[src/rtl/nmea_zda_framer.sv]
// Splits $GPZDA sentences into fields 0..5 and checks the NMEA XOR checksum.
// Latency: one clock from an accepted byte to its response. No backpressure: every in_valid byte is consumed.
module nmea_zda_framer #(
  parameter int B      = 8,
  parameter int MAXLEN = 15
) (
  input  logic         clock,
  input  logic         reset,
  input  logic         in_valid,
  input  logic [B-1:0] in_data,
  output logic         field_start,
  output logic         field_load,
  output logic [B-1:0] field_data,
  output logic [2:0]   field_index,
  output logic         sentence_done,
  output logic         checksum_ok,
  output logic         error
);

  localparam logic [2:0] S_IDLE  = 3'd0;
  localparam logic [2:0] S_HDR   = 3'd1;
  localparam logic [2:0] S_FIELD = 3'd2;
  localparam logic [2:0] S_CKH   = 3'd3;
  localparam logic [2:0] S_CKL   = 3'd4;

  localparam logic [B-1:0] C_DOLLAR = 8'h24;
  localparam logic [B-1:0] C_COMMA  = 8'h2C;
  localparam logic [B-1:0] C_STAR   = 8'h2A;
  localparam logic [B-1:0] C_0      = 8'h30;
  localparam logic [B-1:0] C_9      = 8'h39;
  localparam logic [B-1:0] C_A      = 8'h41;
  localparam logic [B-1:0] C_F      = 8'h46;

  localparam logic [3:0] LEN_MAX = 4'(MAXLEN);
  localparam logic [2:0] LAST_FIELD = 3'd5;
  localparam logic [2:0] HDR_LAST = 3'd5;

  logic [2:0]   state;
  logic [2:0]   hdr_ptr;
  logic [B-1:0] csum;
  logic [3:0]   len;
  logic [3:0]   ck_hi;

  logic [B-1:0] hdr_char;
  logic         hex_vld;
  logic [3:0]   hex_nib;
  logic         in_sentence;

  always_comb begin
    case (hdr_ptr)
      3'd0:    hdr_char = 8'h47;  // G
      3'd1:    hdr_char = 8'h50;  // P
      3'd2:    hdr_char = 8'h5A;  // Z
      3'd3:    hdr_char = 8'h44;  // D
      3'd4:    hdr_char = 8'h41;  // A
      3'd5:    hdr_char = C_COMMA;
      default: hdr_char = 8'h00;
    endcase
  end

  // Only uppercase hex digits are legal in the checksum field.
  always_comb begin
    hex_vld = 1'b0;
    hex_nib = 4'h0;
    if (in_data >= C_0 && in_data <= C_9) begin
      hex_vld = 1'b1;
      hex_nib = in_data[3:0];
    end else if (in_data >= C_A && in_data <= C_F) begin
      hex_vld = 1'b1;
      hex_nib = in_data[3:0] + 4'd9;
    end
  end

  // A '$' only counts as an abort once the header has been accepted.
  assign in_sentence = (state == S_FIELD) || (state == S_CKH) || (state == S_CKL);

  always_ff @(posedge clock) begin
    if (reset) begin
      state         <= S_IDLE;
      hdr_ptr       <= 3'd0;
      csum          <= '0;
      len           <= 4'd0;
      ck_hi         <= 4'd0;
      field_start   <= 1'b0;
      field_load    <= 1'b0;
      field_data    <= '0;
      field_index   <= 3'd0;
      sentence_done <= 1'b0;
      checksum_ok   <= 1'b0;
      error         <= 1'b0;
    end else begin
      field_start   <= 1'b0;
      field_load    <= 1'b0;
      sentence_done <= 1'b0;
      checksum_ok   <= 1'b0;
      error         <= 1'b0;
      if (in_valid) begin
        field_data <= in_data;
        if (in_data == C_DOLLAR) begin
          error   <= in_sentence;
          state   <= S_HDR;
          hdr_ptr <= 3'd0;
          csum    <= '0;
        end else begin
          case (state)
            S_IDLE: begin
              state <= S_IDLE;
            end
            S_HDR: begin
              if (in_data == hdr_char) begin
                csum <= csum ^ in_data;
                if (hdr_ptr == HDR_LAST) begin
                  field_index <= 3'd0;
                  field_start <= 1'b1;
                  len         <= 4'd0;
                  state       <= S_FIELD;
                end else begin
                  hdr_ptr <= hdr_ptr + 3'd1;
                end
              end else begin
                state <= S_IDLE;
              end
            end
            S_FIELD: begin
              if (in_data == C_COMMA) begin
                if (field_index < LAST_FIELD) begin
                  csum        <= csum ^ in_data;
                  field_index <= field_index + 3'd1;
                  field_start <= 1'b1;
                  len         <= 4'd0;
                end else begin
                  error <= 1'b1;
                  state <= S_IDLE;
                end
              end else if (in_data == C_STAR) begin
                state <= S_CKH;
              end else if (len == LEN_MAX) begin
                error <= 1'b1;
                state <= S_IDLE;
              end else begin
                csum       <= csum ^ in_data;
                field_load <= 1'b1;
                len        <= len + 4'd1;
              end
            end
            S_CKH: begin
              if (hex_vld) begin
                ck_hi <= hex_nib;
                state <= S_CKL;
              end else begin
                error <= 1'b1;
                state <= S_IDLE;
              end
            end
            S_CKL: begin
              if (hex_vld) begin
                sentence_done <= 1'b1;
                checksum_ok   <= ({ck_hi, hex_nib} == csum);
              end else begin
                error <= 1'b1;
              end
              state <= S_IDLE;
            end
            default: begin
              state <= S_IDLE;
            end
          endcase
        end
      end
    end
  end

endmodule

[config.mk]
export PLATFORM = ihp-sg13g2
export DESIGN_NAME = nmea_zda_framer
export DESIGN_NICKNAME = d
export VERILOG_FILES = /design/src/rtl/nmea_zda_framer.sv
export SDC_FILE = /design/constraint.sdc
export NUM_CORES = 1
export LEC_CHECK = 0
export BUFFER_PORTS_ARGS = -buffer_cell sg13g2_buf_2
export CAP_MARGIN = 20
export CORE_MARGIN = 24
export CORE_UTILIZATION = 54
export CTS_BUF_LIST = sg13g2_buf_16
export CTS_CLUSTER_SIZE = 8
export DETAILED_ROUTE_END_ITERATION = 10
export PLACE_DENSITY = 0.88
export SLEW_MARGIN = 25
export SYNTH_ARGS = -nofsm -noshare
export SYNTH_HDL_FRONTEND = slang
export SYNTH_SLANG_ARGS = --single-unit
[constraint.sdc]
create_clock -name clock -period 1.4 [get_ports clock]
set_input_delay 0.21 -clock clock [delete_from_list [all_inputs] [get_ports clock]]
set_output_delay 0.21 -clock clock [all_outputs]
set_load 0.01 [all_outputs]
[ihp-sg13g2_excerpts/config.mk]
# Some lines of ihp-sg13g2/config.mk
# A value set with ?= is a default, which the design's own settings replace.
export DONT_USE_CELLS += \
sg13g2_lgcp_1 \
sg13g2_sighold \
sg13g2_slgcp_1 \
sg13g2_dfrbp_2
export IO_PLACER_V ?= Metal2
export IO_PLACER_H ?= Metal3
export MIN_ROUTING_LAYER    ?= Metal2
export MAX_ROUTING_LAYER    ?= Metal5
[ihp-sg13g2_excerpts/tech.lef]
# Some lines of ihp-sg13g2/lef/sg13g2_tech.lef
LAYER Metal1
  TYPE ROUTING ;
  DIRECTION HORIZONTAL ;
  PITCH 0.42 ;
  WIDTH 0.16 ;
END Metal1
LAYER Metal2
  TYPE ROUTING ;
  DIRECTION VERTICAL ;
  PITCH 0.48 ;
  WIDTH 0.20 ;
END Metal2
LAYER Metal3
  TYPE ROUTING ;
  DIRECTION HORIZONTAL ;
  PITCH 0.42 ;
  WIDTH 0.20 ;
END Metal3
LAYER Metal4
  TYPE ROUTING ;
  DIRECTION VERTICAL ;
  PITCH 0.48 ;
  WIDTH 0.20 ;
END Metal4
LAYER Metal5
  TYPE ROUTING ;
  DIRECTION HORIZONTAL ;
  PITCH 0.42 ;
  WIDTH 0.20 ;
END Metal5
# Some lines of ihp-sg13g2/lef/sg13g2_stdcell.lef
SITE CoreSite
  CLASS CORE ;
  SIZE 0.48 BY 3.78 ;
END CoreSite
[ihp-sg13g2_excerpts/setRC.tcl]
# Some lines of ihp-sg13g2/setRC.tcl
# kohm/um and pF/um, for estimates until the routed wires are extracted.
set_layer_rc -layer Metal2 -resistance 2.53519E-03 -capacitance 1.69121E-04
set_layer_rc -layer Metal3 -resistance 1.54329E-03 -capacitance 1.82832E-04
set_layer_rc -layer Metal4 -resistance 6.31424E-04 -capacitance 1.66454E-04
set_layer_rc -layer Metal5 -resistance 6.84051E-04 -capacitance 8.57431E-05
set_wire_rc -signal -resistance 2.07259E-03 -capacitance 1.73072E-04
set_wire_rc -clock -resistance 2.48603E-03 -capacitance 1.44812E-04
[ihp-sg13g2_excerpts/cells.lib]
/* An excerpt, not the whole library; the values are those that the flow read. Cells: for some kinds
   of gate, the type with the most instances after synthesis of run 1. Some cells of the worst setup
   path after synthesis of run 1 are included. Delay tables are given for some arcs of that path,
   cut to the rows and columns near its slews and loads. Of an arc's conditions, only those that set
   its delay on the path are kept. The other tables are samples, cut to their first index points.
   Everything else is left out. */
/* ihp-sg13g2/lib/sg13g2_stdcell_typ_1p20V_25C.lib */
library (sg13g2_stdcell_typ_1p20V_25C) {
  delay_model : table_lookup;
  capacitive_load_unit (1,pf);
  leakage_power_unit : "1pW";
  time_unit : "1ns";
  voltage_unit : "1V";
  nom_temperature : 25;
  nom_voltage : 1.2;
  operating_conditions (sg13g2_stdcell_typ_1p20V_25C) {
    process : 1;
    temperature : 25;
    voltage : 1.2;
  }
  power_lut_template (POWER_7x7ds1) {
    variable_1 : input_transition_time;
    variable_2 : total_output_net_capacitance;
  }
  lu_table_template (TIMING_DELAY_7x7ds1) {
    variable_1 : input_net_transition;
    variable_2 : total_output_net_capacitance;
  }
  power_lut_template (passive_POWER_7x1ds1) {
    variable_1 : input_transition_time;
  }
  cell (sg13g2_a21oi_1) {
    area : 9.072;
    cell_leakage_power : 114.477;
    pin (Y) {
      direction : "output";
      function : "!((A1*A2)+B1)";
      max_capacitance : 0.3;
    }
    pin (A1) {
      direction : "input";
      capacitance : 0.00301392;
    }
    pin (A2) {
      direction : "input";
      capacitance : 0.00304949;
    }
    pin (B1) {
      direction : "input";
      capacitance : 0.00287829;
    }
  }
  cell (sg13g2_a221oi_1) {
    area : 14.5152;
    pin (Y) {
      direction : "output";
      function : "!((A1*A2)+(B1*B2)+C1)";
      max_capacitance : 0.3;
      timing () {
        related_pin : "B1";
        timing_sense : negative_unate;
        timing_type : combinational;
        when : "(A1 * !A2 * B2 * !C1)";
        cell_rise (TIMING_DELAY_7x7ds1) {
          index_1 ("0.0966, 0.174");
          index_2 ("0.001, 0.0234");
          values ( \
            "0.122105, 0.32595", \
            "0.141586, 0.351917" \
          );
        }
      }
    }
    pin (A1) {
      direction : "input";
      capacitance : 0.00296655;
    }
    pin (A2) {
      direction : "input";
      capacitance : 0.00300247;
    }
    pin (B1) {
      direction : "input";
      capacitance : 0.00292453;
    }
    pin (B2) {
      direction : "input";
      capacitance : 0.00302059;
    }
    pin (C1) {
      direction : "input";
      capacitance : 0.0028559;
    }
  }
  cell (sg13g2_buf_2) {
    area : 9.072;
    pin (X) {
      direction : "output";
      function : "A";
      max_capacitance : 0.6;
      timing () {
        related_pin : "A";
        timing_sense : positive_unate;
        timing_type : combinational;
        cell_rise (TIMING_DELAY_7x7ds1) {
          index_1 ("0.0186, 0.0966, 0.174");
          index_2 ("0.001, 0.0468");
          values ( \
            "0.0560683, 0.126202", \
            "0.0935084, 0.164723", \
            "0.117733, 0.190429" \
          );
        }
      }
    }
    pin (A) {
      direction : "input";
      capacitance : 0.00261926;
    }
  }
  cell (sg13g2_dfrbpq_1) {
    area : 48.9888;
    cell_leakage_power : 510.516;
    pin (Q) {
      direction : "output";
      function : "IQ";
      max_capacitance : 0.3;
      timing () {
        related_pin : "CLK";
        timing_sense : non_unate;
        timing_type : rising_edge;
        cell_fall (TIMING_DELAY_7x7ds1) {
          index_1 ("0.0186, 0.0966");
          index_2 ("0.001, 0.0234, 0.039");
          values ( \
            "0.154285, 0.209118, 0.243731", \
            "0.191894, 0.246853, 0.281603" \
          );
        }
      }
    }
    pin (CLK) {
      direction : "input";
      capacitance : 0.00276968;
      internal_power () {
        rise_power (passive_POWER_7x1ds1) {
          index_1 ("0.0186, 0.0966");
          values ( \
            "0.0110468, 0.0106605" \
          );
        }
      }
    }
    pin (D) {
      direction : "input";
      capacitance : 0.00141962;
    }
    pin (RESET_B) {
      direction : "input";
      capacitance : 0.00508666;
    }
    ff (IQ,IQN) {
      clear : "RESET_B'";
      clocked_on : "CLK";
      next_state : "D";
    }
  }
  cell (sg13g2_mux2_2) {
    area : 19.9584;
    pin (X) {
      direction : "output";
      function : "(!S*A0)+(S*A1)";
      max_capacitance : 0.6;
      timing () {
        related_pin : "S";
        timing_sense : negative_unate;
        timing_type : combinational;
        when : "(A0 * !A1)";
        cell_fall (TIMING_DELAY_7x7ds1) {
          index_1 ("0.0186, 0.0966");
          index_2 ("0.001, 0.0468");
          values ( \
            "0.15996, 0.238554", \
            "0.193317, 0.272163" \
          );
        }
      }
    }
    pin (A0) {
      direction : "input";
      capacitance : 0.00277208;
    }
    pin (A1) {
      direction : "input";
      capacitance : 0.00287527;
    }
    pin (S) {
      direction : "input";
      capacitance : 0.00504218;
    }
  }
  cell (sg13g2_nand2_1) {
    area : 7.2576;
    cell_leakage_power : 81.2456;
    pin (Y) {
      direction : "output";
      function : "!(A*B)";
      max_capacitance : 0.3;
      internal_power () {
        related_pin : "B";
        rise_power (POWER_7x7ds1) {
          index_1 ("0.0186, 0.0966, 0.174");
          index_2 ("0.001, 0.0234");
          values ( \
            "0.00191815, 0.00206323", \
            "0.00176814, 0.00192937", \
            "0.00188254, 0.00186873" \
          );
        }
      }
    }
    pin (A) {
      direction : "input";
      capacitance : 0.00288593;
    }
    pin (B) {
      direction : "input";
      capacitance : 0.00297812;
    }
  }
  cell (sg13g2_nand3_1) {
    area : 9.072;
    pin (Y) {
      direction : "output";
      function : "!(A*B*C)";
      max_capacitance : 0.3;
      timing () {
        related_pin : "C";
        timing_sense : negative_unate;
        timing_type : combinational;
        cell_fall (TIMING_DELAY_7x7ds1) {
          index_1 ("0.0966, 0.174, 0.3294");
          index_2 ("0.001, 0.0234");
          values ( \
            "0.0828929, 0.223763", \
            "0.099889, 0.250183", \
            "0.123249, 0.295429" \
          );
        }
      }
    }
    pin (A) {
      direction : "input";
      capacitance : 0.00287977;
    }
    pin (B) {
      direction : "input";
      capacitance : 0.00300949;
    }
    pin (C) {
      direction : "input";
      capacitance : 0.00297917;
    }
  }
  cell (sg13g2_nor2_1) {
    area : 7.2576;
    pin (Y) {
      direction : "output";
      function : "!(A+B)";
      max_capacitance : 0.3;
      timing () {
        related_pin : "B";
        timing_sense : negative_unate;
        timing_type : combinational;
        cell_rise (TIMING_DELAY_7x7ds1) {
          index_1 ("0.0186, 0.0966");
          index_2 ("0.001, 0.0234, 0.039");
          values ( \
            "0.0354437, 0.167884, 0.257977", \
            "0.0583183, 0.203188, 0.293381" \
          );
        }
      }
    }
    pin (A) {
      direction : "input";
      capacitance : 0.00304068;
    }
    pin (B) {
      direction : "input";
      capacitance : 0.00291906;
    }
  }
  cell (sg13g2_or3_1) {
    area : 12.7008;
    pin (X) {
      direction : "output";
      function : "(A+B+C)";
      max_capacitance : 0.3;
      timing () {
        related_pin : "C";
        timing_sense : positive_unate;
        timing_type : combinational;
        cell_fall (TIMING_DELAY_7x7ds1) {
          index_1 ("0.0186, 0.0966, 0.174");
          index_2 ("0.001, 0.0234");
          values ( \
            "0.11264, 0.18736", \
            "0.141305, 0.216676", \
            "0.164365, 0.241043" \
          );
        }
      }
    }
    pin (A) {
      direction : "input";
      capacitance : 0.00259423;
    }
    pin (B) {
      direction : "input";
      capacitance : 0.00252763;
    }
    pin (C) {
      direction : "input";
      capacitance : 0.00240308;
    }
  }
}
## Yosys cells after proc, flatten, opt, wreduce, memory -nomap -nowiden

Cells that the tools add are included.

| storage, ports and cells | value |
|---|---|
| register bits after elaboration | 38 |
| input port bits | 11 |
| output and inout port bits | 16 |
| word-level logic and storage cells | 129 |

| operators by class | value |
|---|---|
| add/sub/neg operators | 4 |
| $lt $le $gt $ge | 5 |
| equality and inequality tests | 30 |
| multiplexer cells | 51 |
| bitwise logic cells | 6 |
| reductions and logical operators | 21 |

Operators by type and width:

| cell | number |
|---|---|
| 2-to-1 mux 3 bit | 16 |
| 2-to-1 mux 8 bit | 6 |
| case mux 7 bit (6 select lines) | 1 |
| 2-to-1 mux 4 bit | 8 |
| equality test 8 x 6 -> 1 bit (second input constant) | 3 |
| equality test 8 bit | 2 |
| != test 4 bit (second input constant) | 4 |
| case mux 8 bit (2 select lines) | 1 |
| 2-to-1 mux 1 bit | 14 |
| equality test 3 x 2 -> 1 bit (second input constant) | 4 |
| AND reduction 4 bit | 3 |
| equality test 3 bit (second input constant) | 3 |
| != test 3 bit (second input constant) | 3 |
| case mux 3 bit (3 select lines) | 1 |
| greater-or-equal comparator 8 x 6 -> 1 bit (second input constant) | 1 |
| greater-or-equal comparator 8 x 7 -> 1 bit (second input constant) | 1 |
| <= comparator 8 x 6 -> 1 bit (second input constant) | 1 |
| <= comparator 8 x 7 -> 1 bit (second input constant) | 1 |
| case mux 4 bit (2 select lines) | 1 |
| AND reduction 8 bit | 1 |
| XOR 8 bit | 1 |
| AND reduction 7 bit | 1 |
| adder 3 x 1 -> 3 bit (second input constant) | 2 |
| equality test 3 x 1 -> 1 bit (second input constant) | 2 |
| other kinds (23) | 36 |

## Logic depth before layout (Yosys ltp)

Gate-level depths: netlist of run 1.

| logic depth | value |
|---|---|
| depth after elaboration | 7 |
| mapped depth | 10 |
| gate-level depth less buffers | 7 |

## Least setup slack after synthesis of run 1

Ideal clock, no wire load.

| timing | value |
|---|---|
| path type | reg-to-reg |
| from | reg hdr_ptr[0] |
| to | reg len[0] |
| setup time | 0.122 ns |
| arrival time | 1.249 ns |
| required time | 1.278 ns |
| path slack | 0.029 ns |
| stages on the path, launching flop included | 10 |
| buffers on the path | 2 |
| clock period less this slack | 1.371 ns |
| path through | dfrbpq_1 > buf_16 > nor2b_2 > or3_1 > a221oi_1 > nand3_1 > a221oi_1 > buf_2 > mux2_2 > nor2_1 |

| between the ends | value |
|---|---|
| longest elaborated chain between the ends | 5 |
| elaborated cells on any way between the ends | 11 |
| those cells by class | eq/ne: 8; mux: 1; reduce/logical: 2 |

RTL lines:

| element | line | text |
|---|---|---|
| start, declared | 39 | `logic [2:0] hdr_ptr;` |
| start signal, assigned | 118 | `hdr_ptr <= hdr_ptr + 3'd1;` |
| equality test 3 bit (tied with other cells) | 50, 112 |  |
| case mux 7 bit (6 select lines) | 50 | `case (hdr_ptr)` |
| equality test 8 bit | 110 | `if (in_data == hdr_char) begin` |
| != test 2 bit (no line) | -- |  |
| AND reduction 8 bit (no line) (*) | -- |  |
| end signal, assigned | 143 | `len <= len + 4'd1;` |
| end, declared | 41 | `logic [3:0] len;` |

Mark *: on every way between the ends. The rest lies on a longest branch, timed or not.
A chain may end at the register's enable or synchronous reset.

## Worst setup path after layout of run 1

| timing | value |
|---|---|
| from | reg hdr_ptr[2] |
| to | reg hdr_ptr[2] |

| between the ends | value |
|---|---|
| longest elaborated chain between the ends | 5 |
| elaborated cells on any way between the ends | 16 |
| those cells by class | add/sub: 1; eq/ne: 7; mux: 5; reduce/logical: 3 |

RTL lines:

| element | line |
|---|---|
| equality test 3 bit (tied with other cells) | 50, 112 |
| case mux 7 bit (6 select lines) / 2-to-1 mux 3 bit (equally long branches) | 50, 112 |
| equality test 8 bit / 2-to-1 mux 3 bit (equally long branches) | 110 |
| nonzero test 2 bit (no line) / 2-to-1 mux 3 bit (equally long branches) | -- |
| AND reduction 4 bit (no line) / 2-to-1 mux 3 bit (equally long branches) | -- |

Several ways; a longest one is shown, not always the timed one. The select of a mux whose other input is x is not followed.

## Use of the excerpt's cells after synthesis of run 1

Cells by type:

| library cell | number | area of all instances (um^2) |
|---|---|---|
| nand2_1 | 50 | 362.9 |
| dfrbpq_1 | 38 | 1861.6 |
| a21oi_1 | 30 | 272.2 |
| nor2_1 | 23 | 166.9 |
| nand3_1 | 13 | 117.9 |
| a221oi_1 | 9 | 130.6 |
| or3_1 | 7 | 88.9 |
| buf_2 | 6 | 54.4 |
| mux2_2 | 1 | 20.0 |
| other types (27) | 161 | 1769.0 |
| all cells | 338 | 4844.4 |

## Worst setup path after synthesis of run 1, arc by arc

Ideal clock, no wire load.

| start of the path | value |
|---|---|
| path type | reg-to-reg |
| launch clock arrival | 0.0000 ns |

Arc by arc:

| library cell | pins | edge in and out | input transition (ns) | fanout | load (pF) | cell delay (ns) | output arrival (ns) |
|---|---|---|---|---|---|---|---|
| dfrbpq_1 | CLK->Q | rise->fall | 0.0000 | 1 | 0.0168 | 0.1839 | 0.1839 |
| buf_16 | A->X | fall->fall | 0.0597 | 10 | 0.0288 | 0.0876 | 0.2715 |
| nor2b_2 | B_N->Y | fall->fall | 0.0228 | 3 | 0.0077 | 0.0807 | 0.3522 |
| or3_1 | C->X | fall->fall | 0.0298 | 2 | 0.0059 | 0.1332 | 0.4854 |
| a221oi_1 | B2->Y | fall->rise | 0.0430 | 1 | 0.0031 | 0.1352 | 0.6206 |
| nand3_1 | C->Y | rise->fall | 0.1095 | 2 | 0.0089 | 0.1361 | 0.7567 |
| a221oi_1 | B1->Y | fall->rise | 0.1058 | 1 | 0.0027 | 0.1396 | 0.8963 |
| buf_2 | A->X | rise->rise | 0.1048 | 7 | 0.0223 | 0.1293 | 1.0255 |
| mux2_2 | S->X | rise->fall | 0.0588 | 1 | 0.0028 | 0.1803 | 1.2059 |
| nor2_1 | B->Y | fall->rise | 0.0370 | 1 | 0.0014 | 0.0433 | 1.2492 |

| end of the path | value |
|---|---|
| arrival time | 1.2492 ns |
| required time | 1.2777 ns |
| path slack | 0.0285 ns |

==> PnR_summary.wiki, run 1 <==
{| class="wikitable"
! Metric !! Value
|-
| Run status || finished with violations
|-
| Violated checks || negative setup slack
|-
| Min setup slack post-route || -131 ps
|-
| Via density per instance || ~6.2
|-
| Total I/O pin count || 27
|-
| Number of slew-limit violations in the final report || 0
|-
| Worst clock skew || approximately 4.2 ps
|-
| Register area || between 0.0015 and 0.002 mm2
|-
| Fin. Hold Viols || 0
|-
| Ratio of final minimum period to clock period || 109%
|-
| Fraction of final layout cells sized beyond drive strength 1 || approximately 18%
|-
| Tap cell instance count || 0
|-
| Maximum vdd ir drop || 0.00556 V
|-
| Cell count after synthesis || approximately 340
|-
| Library cell occupying the most area in the post-synthesis netlist || sg13g2_dfrbpq_1
|-
| GRT Residual Overflow || 0
|-
| Weighted congestion reported at the end of routability-driven placement || ~0.47
|-
| Row Count || 24
|-
| Total CTS buffers || 9
|-
| Insertion delay of the later-clocked pin in the worst-skew pair || roughly 160 ps
|-
| Fraction of the yosys area taken by sequential cells || around 38%
|-
| Count of state elements after synthesis || 38
|-
| Pin count of the biggest net entering global routing || 9
|-
| Number of distinct standard cells referenced by the synthesized netlist || 36
|-
| Total power divided by cell area || ~480 mW/mm2
|-
| Total vias in the final route || just over 3,000
|-
| Number of setup violations in the final report || 21
|-
| Number of warning messages in the yosys log || 1
|-
| Class of the most critical hold timing path || input pin to flip-flop
|-
| # clock sinks || 38
|-
| Starting density of the core || between 50% and 60%
|-
| DRT iter0 DRCs || 270
|-
| Post-DR wirelength/cell || roughly 24 um
|-
| Count of fill cells added during filler insertion || a little under 400
|-
| Top post-synthesis cells by area || sg13g2_dfrbpq_1 38%, sg13g2_nand2_1 7.5%, sg13g2_a21oi_1 5.6%
|-
| Arrival time reported for the critical path endpoint || about 1600 ps
|-
| First-pass GRT wire length || about 18,000 um
|-
| Actual transition at the worst max-transition pin || 241 ps
|-
| Vias in the first global route || ~2,800
|-
| DRC Markers || 0
|-
| Total track usage || just under 8%
|-
| CTS tree || done
|-
| Detailed-router iteration count before antenna repair || 5
|-
| Most frequent standard cell in the layout excluding fill and tap cells || sg13g2_buf_1
|-
| CTS hold repair buffers || 0
|-
| Cell area after synthesis || roughly 0.0048 mm2
|-
| Buffers added on ports || 26
|-
| Type of the worst setup path || flip-flop to flip-flop
|-
| Floorplan die area || ~0.02 mm2
|-
| Startpoint Class || flip-flop
|-
| Total detailed-routing wirelength || 11,800 um
|-
| DRT antenna net count || 0
|-
| Area share of the leading cell type in the synthesized netlist || approximately two fifths
|-
| Clock tree root buffer cell || sg13g2_buf_16
|-
| CTS H-Tree Depth || 3
|-
| Final #Nets || between 500 and 600
|-
| Y dimension of the die || ~140 um
|-
| Req. time, crit path || 1430 ps
|-
| Number of max-cap violations || 0
|-
| Final HPWL DP || approximately 8900 um
|-
| Crit path time final || around 1500 ps
|-
| Area used by multi-input combinational logic || 0.00272 mm2
|-
| Placeable core area || around 0.0086 mm2
|-
| Number of placed instances, taps included || 470
|-
| Number of antenna violations at the first check in global routing || 0
|-
| Rel. slew slack || between 90% and 100%
|-
| Layout overhead on the synthesized area || 32.5%
|-
| RSZ-0062 raised after global routing || yes
|-
| Average instance area after synthesis || 14.3 um2
|-
| Count of inserted antenna diode cells || 0
|-
| Number of max-fanout violations in the final report || 0
|-
| Fin cells || approximately 490
|-
| Fmax || approximately 650 MHz
|-
| Leakage power of the design || around 0.17 uW
|-
| Commonest cells after routing, fill and taps aside || 88 x sg13g2_buf_1, 47 x sg13g2_nand2_1, 38 x sg13g2_tiehi, 36 x sg13g2_buf_2, 35 x sg13g2_dfrbpq_1
|-
| Critical Path Fanout Max || 3
|-
| Tot Pwr || about 3000 uW
|-
| Horizontal die dimension || about 140 um
|-
| Type of destination of the critical path || flip-flop
|-
| CTS max path bufs || 2
|-
| Clock transition at path regs || roughly 20 ps
|}
==> worst max-delay path, stage by stage, from the launching register on <==
cell             delay, ps
sg13g2_dfrbpq_2        200
sg13g2_xnor2_1         100
sg13g2_or3_1           150
sg13g2_buf_1            70
sg13g2_a221oi_1        210
sg13g2_and3_2          230
sg13g2_buf_2           100
sg13g2_nand3_1         100
sg13g2_mux2_1          160
sg13g2_a21oi_2          80
==> logic make-up after synthesis <==
family / count (synthesis) / share of synthesized area [%]
muxes: 9 / 3.41
buffers and inverters: 35 / 7.75
AOI/OAI and AO/OA: 74 / 15.5
DFF: 38 / 38.4
other: 1 / 0.150
xor gates and xnor gates: 10 / 3.00
and+or+nand+nor: 171 / 31.8
==> cell type report <==
type                            count  area share [%]
Clock buffer                        9            6.36
Tie cell                           38            4.30
Multi-Input combinational cell    264            42.4
Sequential cell                    38            29.1
Inverter                           14            1.19
Clock inverter                      2           0.170
Timing Repair Buffer              128            16.5
==> through the flow <==
step / cell area, um2 / worst slack (ps) / hold WS, ps / util, % / TNS [ps]
final: 6420 / -131 / 232 / 74.8 / -1480
after global routing: 6420 / -182 / 222 / 74.8 / -2910
after CTS: 6290 / -36.8 / 209 / 73.4 / -242
after detailed placement: 5760 / -201 / 307 / 67.2 / -3430
after global placement: 5760 / -105 / 291 / 67.2 / -1420
after floorplan: 5110 / 28.5 / 293 / - / 0
==> layer usage <==
metal / part of all wire (%) / track usage, % / up-vias / wire length (um)
Metal2: 50 / 21.5 / 1323 / 5910
Metal1: - / - / 1479 / -
Metal3: 38 / 11.0 / 241 / 4450
Metal5: 0.91 / 0 / - / 108
Metal4: 11 / 0.713 / 14 / 1350
==> cell usage after synthesis <==
cell and count:
sg13g2_a21o_1 3, sg13g2_a21oi_1 30, sg13g2_a21oi_2 3, sg13g2_a221oi_1 9
sg13g2_a22oi_1 2, sg13g2_and2_1 12, sg13g2_and3_1 4, sg13g2_and4_1 3
sg13g2_buf_1 8, sg13g2_buf_16 1, sg13g2_buf_2 6, sg13g2_buf_8 6
sg13g2_dfrbpq_1 38, sg13g2_inv_1 14, sg13g2_mux2_1 8, sg13g2_mux2_2 1
sg13g2_nand2_1 50, sg13g2_nand2b_1 13, sg13g2_nand3_1 13, sg13g2_nand3b_1 4
sg13g2_nand4_1 9, sg13g2_nor2_1 23, sg13g2_nor2_2 1, sg13g2_nor2b_1 11
sg13g2_nor2b_2 2, sg13g2_nor3_1 12, sg13g2_nor3_2 1, sg13g2_nor4_1 1
sg13g2_nor4_2 1, sg13g2_o21ai_1 27, sg13g2_or2_1 3, sg13g2_or2_2 1
sg13g2_or3_1 7, sg13g2_tiehi 1, sg13g2_xnor2_1 3, sg13g2_xor2_1 7
==> report_power, final <==
part           internal (uW)  switching [uW]  total (uW)
combinational            106             154         260
sequential              1510            16.2        1520
clock                    936             357        1290
total                   2550             527        3080
==> sequential cells by signal (all words and copies together) (netlist names), 3 cells and up <==
| register | cells |
|---|---|
| csum | 8 |
| field_data | 8 |
| ck_hi | 4 |
| len | 4 |
| field_index | 3 |
| hdr_ptr | 3 |
| state | 3 |
==> repair_timing <==
action / in CTS / in global routing
setup buffers: 9 / 3
pin swaps: 20 / 29
resized for setup: 13 / 23
setup endpoints to repair: 22 / 28
==> path summary, 6_finish.rpt <==
kind	cells past startpoint	slack (ps)	start	to
setup / recovery	9	-130	hdr_ptr[2]	hdr_ptr[2]
hold / removal	2	230	reset	len[0]
setup reg to reg	9	-130	hdr_ptr[2]	hdr_ptr[2]
hold reg to reg	2	310	field_data[0]	field_data[0]
(Power assumes the default switching activity.)
==> inputs of run 2 (changes only) <==
--- a/config.mk
+++ b/config.mk
@@ -12,6 +12,7 @@
 export CTS_BUF_LIST = sg13g2_buf_16
 export CTS_CLUSTER_SIZE = 8
 export DETAILED_ROUTE_END_ITERATION = 10
+export MAX_ROUTING_LAYER = Metal4
 export PLACE_DENSITY = 0.88
 export SLEW_MARGIN = 25
 export SYNTH_ARGS = -nofsm -noshare
==> PnR_summary.wiki, run 2 (synthesis results as in run 1) <==
{| class="wikitable"
! Metric !! Value
|-
| Clock transition at path regs || 20 ps (about the same)
|-
| Proportion of power drawn by flip-flops and latches || 49.4% (was 49.5%)
|-
| Clock network fraction of total power || 42.2% (was 42.0%)
|-
| Placeable core area || 0.00858 mm2 (unchanged)
|-
| Startpoint Class || flip-flop (unchanged)
|-
| Y dimension of the die || 143 um (unchanged)
|-
| Delay-heaviest family, CP || simple AND/OR/NAND/NOR gates (unchanged)
|-
| GRT Residual Overflow || 0 (unchanged)
|-
| Power share of the combinational group || 8.5% (about the same)
|-
| CTS H-Tree Depth || 3 (unchanged)
|-
| Weighted congestion reported at the end of routability-driven placement || 0.572 (was 0.467)
|-
| Leakage power of the design || 0.174 uW (was 0.175 uW)
|-
| DRC Markers || 0 (unchanged)
|-
| Crit path time final || 1530 ps (about the same)
|-
| Register-to-register setup slack || -130 ps (about the same)
|-
| Number of slew-limit violations in the final report || 0 (unchanged)
|-
| Buffer and inverter count on the worst path || 2 (unchanged)
|-
| Register area || 0.00187 mm2 (unchanged)
|-
| Total CTS buffers || 9 (unchanged)
|-
| Area used by multi-input combinational logic || 0.00272 mm2 (about the same)
|-
| Count of fill cells added during filler insertion || 392 (was 391)
|-
| Run status || finished with violations (unchanged)
|-
| Most frequent standard cell in the layout excluding fill and tap cells || sg13g2_buf_1 (unchanged)
|-
| Count of inserted antenna diode cells || 0 (unchanged)
|-
| Violated checks || negative setup slack (unchanged)
|-
| Total track usage || 11.1% (was 7.95%)
|-
| Worst clock skew || 4.40 ps (was 4.22 ps)
|-
| Largest stage delay on the critical path || 230 ps (about the same)
|-
| Biggest registers after layout || csum x8, field_data x8 (unchanged)
|-
| Class of the most critical hold timing path || input pin to flip-flop (unchanged)
|-
| Type of the worst setup path || flip-flop to flip-flop (unchanged)
|-
| CTS tree || done (unchanged)
|-
| Commonest cells after routing, fill and taps aside || 88 x sg13g2_buf_1, 48 x sg13g2_nand2_1, 38 x sg13g2_tiehi, 36 x sg13g2_buf_2, 35 x sg13g2_dfrbpq_1 (was 88 x sg13g2_buf_1, 47 x sg13g2_nand2_1, 38 x sg13g2_tiehi, 36 x sg13g2_buf_2, 35 x sg13g2_dfrbpq_1)
|-
| Ratio of final minimum period to clock period || 110% (was 109%)
|-
| Final HPWL DP || 8860 um (unchanged)
|-
| Final #Nets || 504 (unchanged)
|-
| Buffers added on ports || 26 (unchanged)
|-
| Via density per instance || 6.17 (was 6.20)
|-
| Req. time, crit path || 1430 ps (about the same)
|-
| Fin. Hold Viols || 0 (unchanged)
|-
| Total net switching power || 537 uW (was 527 uW)
|-
| Sw frac || 17.4% (was 17.1%)
|-
| Number of max-cap violations || 0 (unchanged)
|-
| Fin cells || 493 (unchanged)
|-
| DRT antenna net count || 0 (unchanged)
|-
| Horizontal die dimension || 143 um (unchanged)
|-
| Fmax || 652 MHz (was 653 MHz)
|-
| Rel. slew slack || 90.1% (was 90.4%)
|-
| Critical Path Fanout Max || 3 (unchanged)
|-
| Type of destination of the critical path || flip-flop (unchanged)
|-
| Tap cell instance count || 0 (unchanged)
|-
| Pin count of the biggest net entering global routing || 9 (unchanged)
|-
| Total detailed-routing wirelength || 11,900 um (was 11,800 um)
|-
| Row Count || 24 (unchanged)
|-
| First-pass GRT wire length || 18,300 um (about the same)
|-
| Floorplan die area || 0.0204 mm2 (unchanged)
|-
| Detailed-router iteration count before antenna repair || 5 (unchanged)
|-
| Number of setup violations in the final report || 20 (was 21)
|-
| Total vias in the final route || 3,042 (was 3,057)
|-
| Starting density of the core || 56.5% (unchanged)
|-
| Pre-CTS WS || -201 ps (unchanged)
|-
| Number of max-fanout violations in the final report || 0 (unchanged)
|-
| Post-DR wirelength/cell || 24.0 um (about the same)
|-
| Actual transition at the worst max-transition pin || 248 ps (was 241 ps)
|-
| CTS max path bufs || 2 (unchanged)
|-
| Vias in the first global route || 2,858 (was 2,842)
|-
| Layout overhead on the synthesized area || 32.4% (was 32.5%)
|-
| Total power divided by cell area || 481 mW/mm2 (was 479 mW/mm2)
|-
| Chain of cells forming the critical path || xnor2_1 > or3_1 > buf_1 > a221oi_1 > and3_2 > buf_2 > nand3_1 > mux2_1 > a21oi_2 (unchanged)
|-
| Standard cell with the maximum stage delay on the critical path || sg13g2_and3_2 (unchanged)
|-
| Number of antenna violations at the first check in global routing || 0 (unchanged)
|-
| Maximum vdd ir drop || 0.00555 V (was 0.00556 V)
|-
| Min setup slack post-route || -134 ps (was -131 ps)
|-
| Total I/O pin count || 27 (unchanged)
|-
| Number of placed instances, taps included || 470 (unchanged)
|-
| # clock sinks || 38 (unchanged)
|-
| RSZ-0062 raised after global routing || yes (unchanged)
|-
| Insertion delay of the later-clocked pin in the worst-skew pair || 160 ps (about the same)
|-
| DRT iter0 DRCs || 261 (was 270)
|-
| Fraction of final layout cells sized beyond drive strength 1 || 17.6% (was 17.8%)
|-
| Arrival time reported for the critical path endpoint || 1570 ps (was 1560 ps)
|-
| P_int || 2550 uW (about the same)
|-
| Clock tree root buffer cell || sg13g2_buf_16 (unchanged)
|}
==> run 2: power by group through the flow <==
stage	registers [uW]	clock network (uW)	logic, uW
floorplan	1530	0	144
global placement	1530	0	227
detailed placement	1530	0	237
CTS	1520	1310	246
global route	1530	1350	285
finish	1520	1300	261
==> run 2: per-layer routing <==
layer / wire length [um] / vias to the layer above / GRT usage (%)
Metal1: - / 1479 / -
Metal4: 1180 / 0 / 0.713
Metal5: 0 / - / -
Metal2: 6120 / 1345 / 21.5
Metal3: 4560 / 218 / 11.0
==> run 2: area by class of cell <==
class / instances / area share (%)
multi-input cells: 264 / 42.4
flip-flops and latches: 38 / 29.1
repair buffers: 128 / 16.5
clock buffers: 9 / 6.36
tie cells: 38 / 4.30
inverters: 14 / 1.19
clock inverters: 2 / 0.170
==> run 2: final timing paths <==
path,from,to,depth (start not counted)
max,hdr_ptr[2],hdr_ptr[2],9
min,reset,len[0],2
max reg2reg,hdr_ptr[2],hdr_ptr[2],9
min reg2reg,field_data[0],field_data[0],2
==> run 2: stage by stage <==
step / area, um2 / TNS [ps] / total power, uW / hold slack [ps] / util [%]
after floorplan: 5110 / 0 / 1670 / 293 / -
after global placement: 5760 / -1420 / 1760 / 291 / 67.2
after detailed placement: 5760 / -3430 / 1770 / 307 / 67.2
after CTS: 6290 / -242 / 3080 / 209 / 73.4
after global routing: 6420 / -2890 / 3170 / 230 / 74.8
final: 6420 / -1400 / 3090 / 231 / 74.8
==> run 2: timing repair <==
action                     CTS  global route
gates resized for setup     13            22
pin swaps                   20            29
hold buffers                 0             0
setup buffers                9             3
cloned                       0             0
setup endpoints to repair   22            28
==> run 2: worst reg2reg max path: cells and delay by family (launching register included) <==
kind,cells,stage delay (ps)
AND/OR/NAND/NOR,3,480
AO/OA/AOI/OAI,2,290
flip-flops,1,210
buffers and inverters,2,170
multiplexers,1,160
XOR/XNOR,1,100
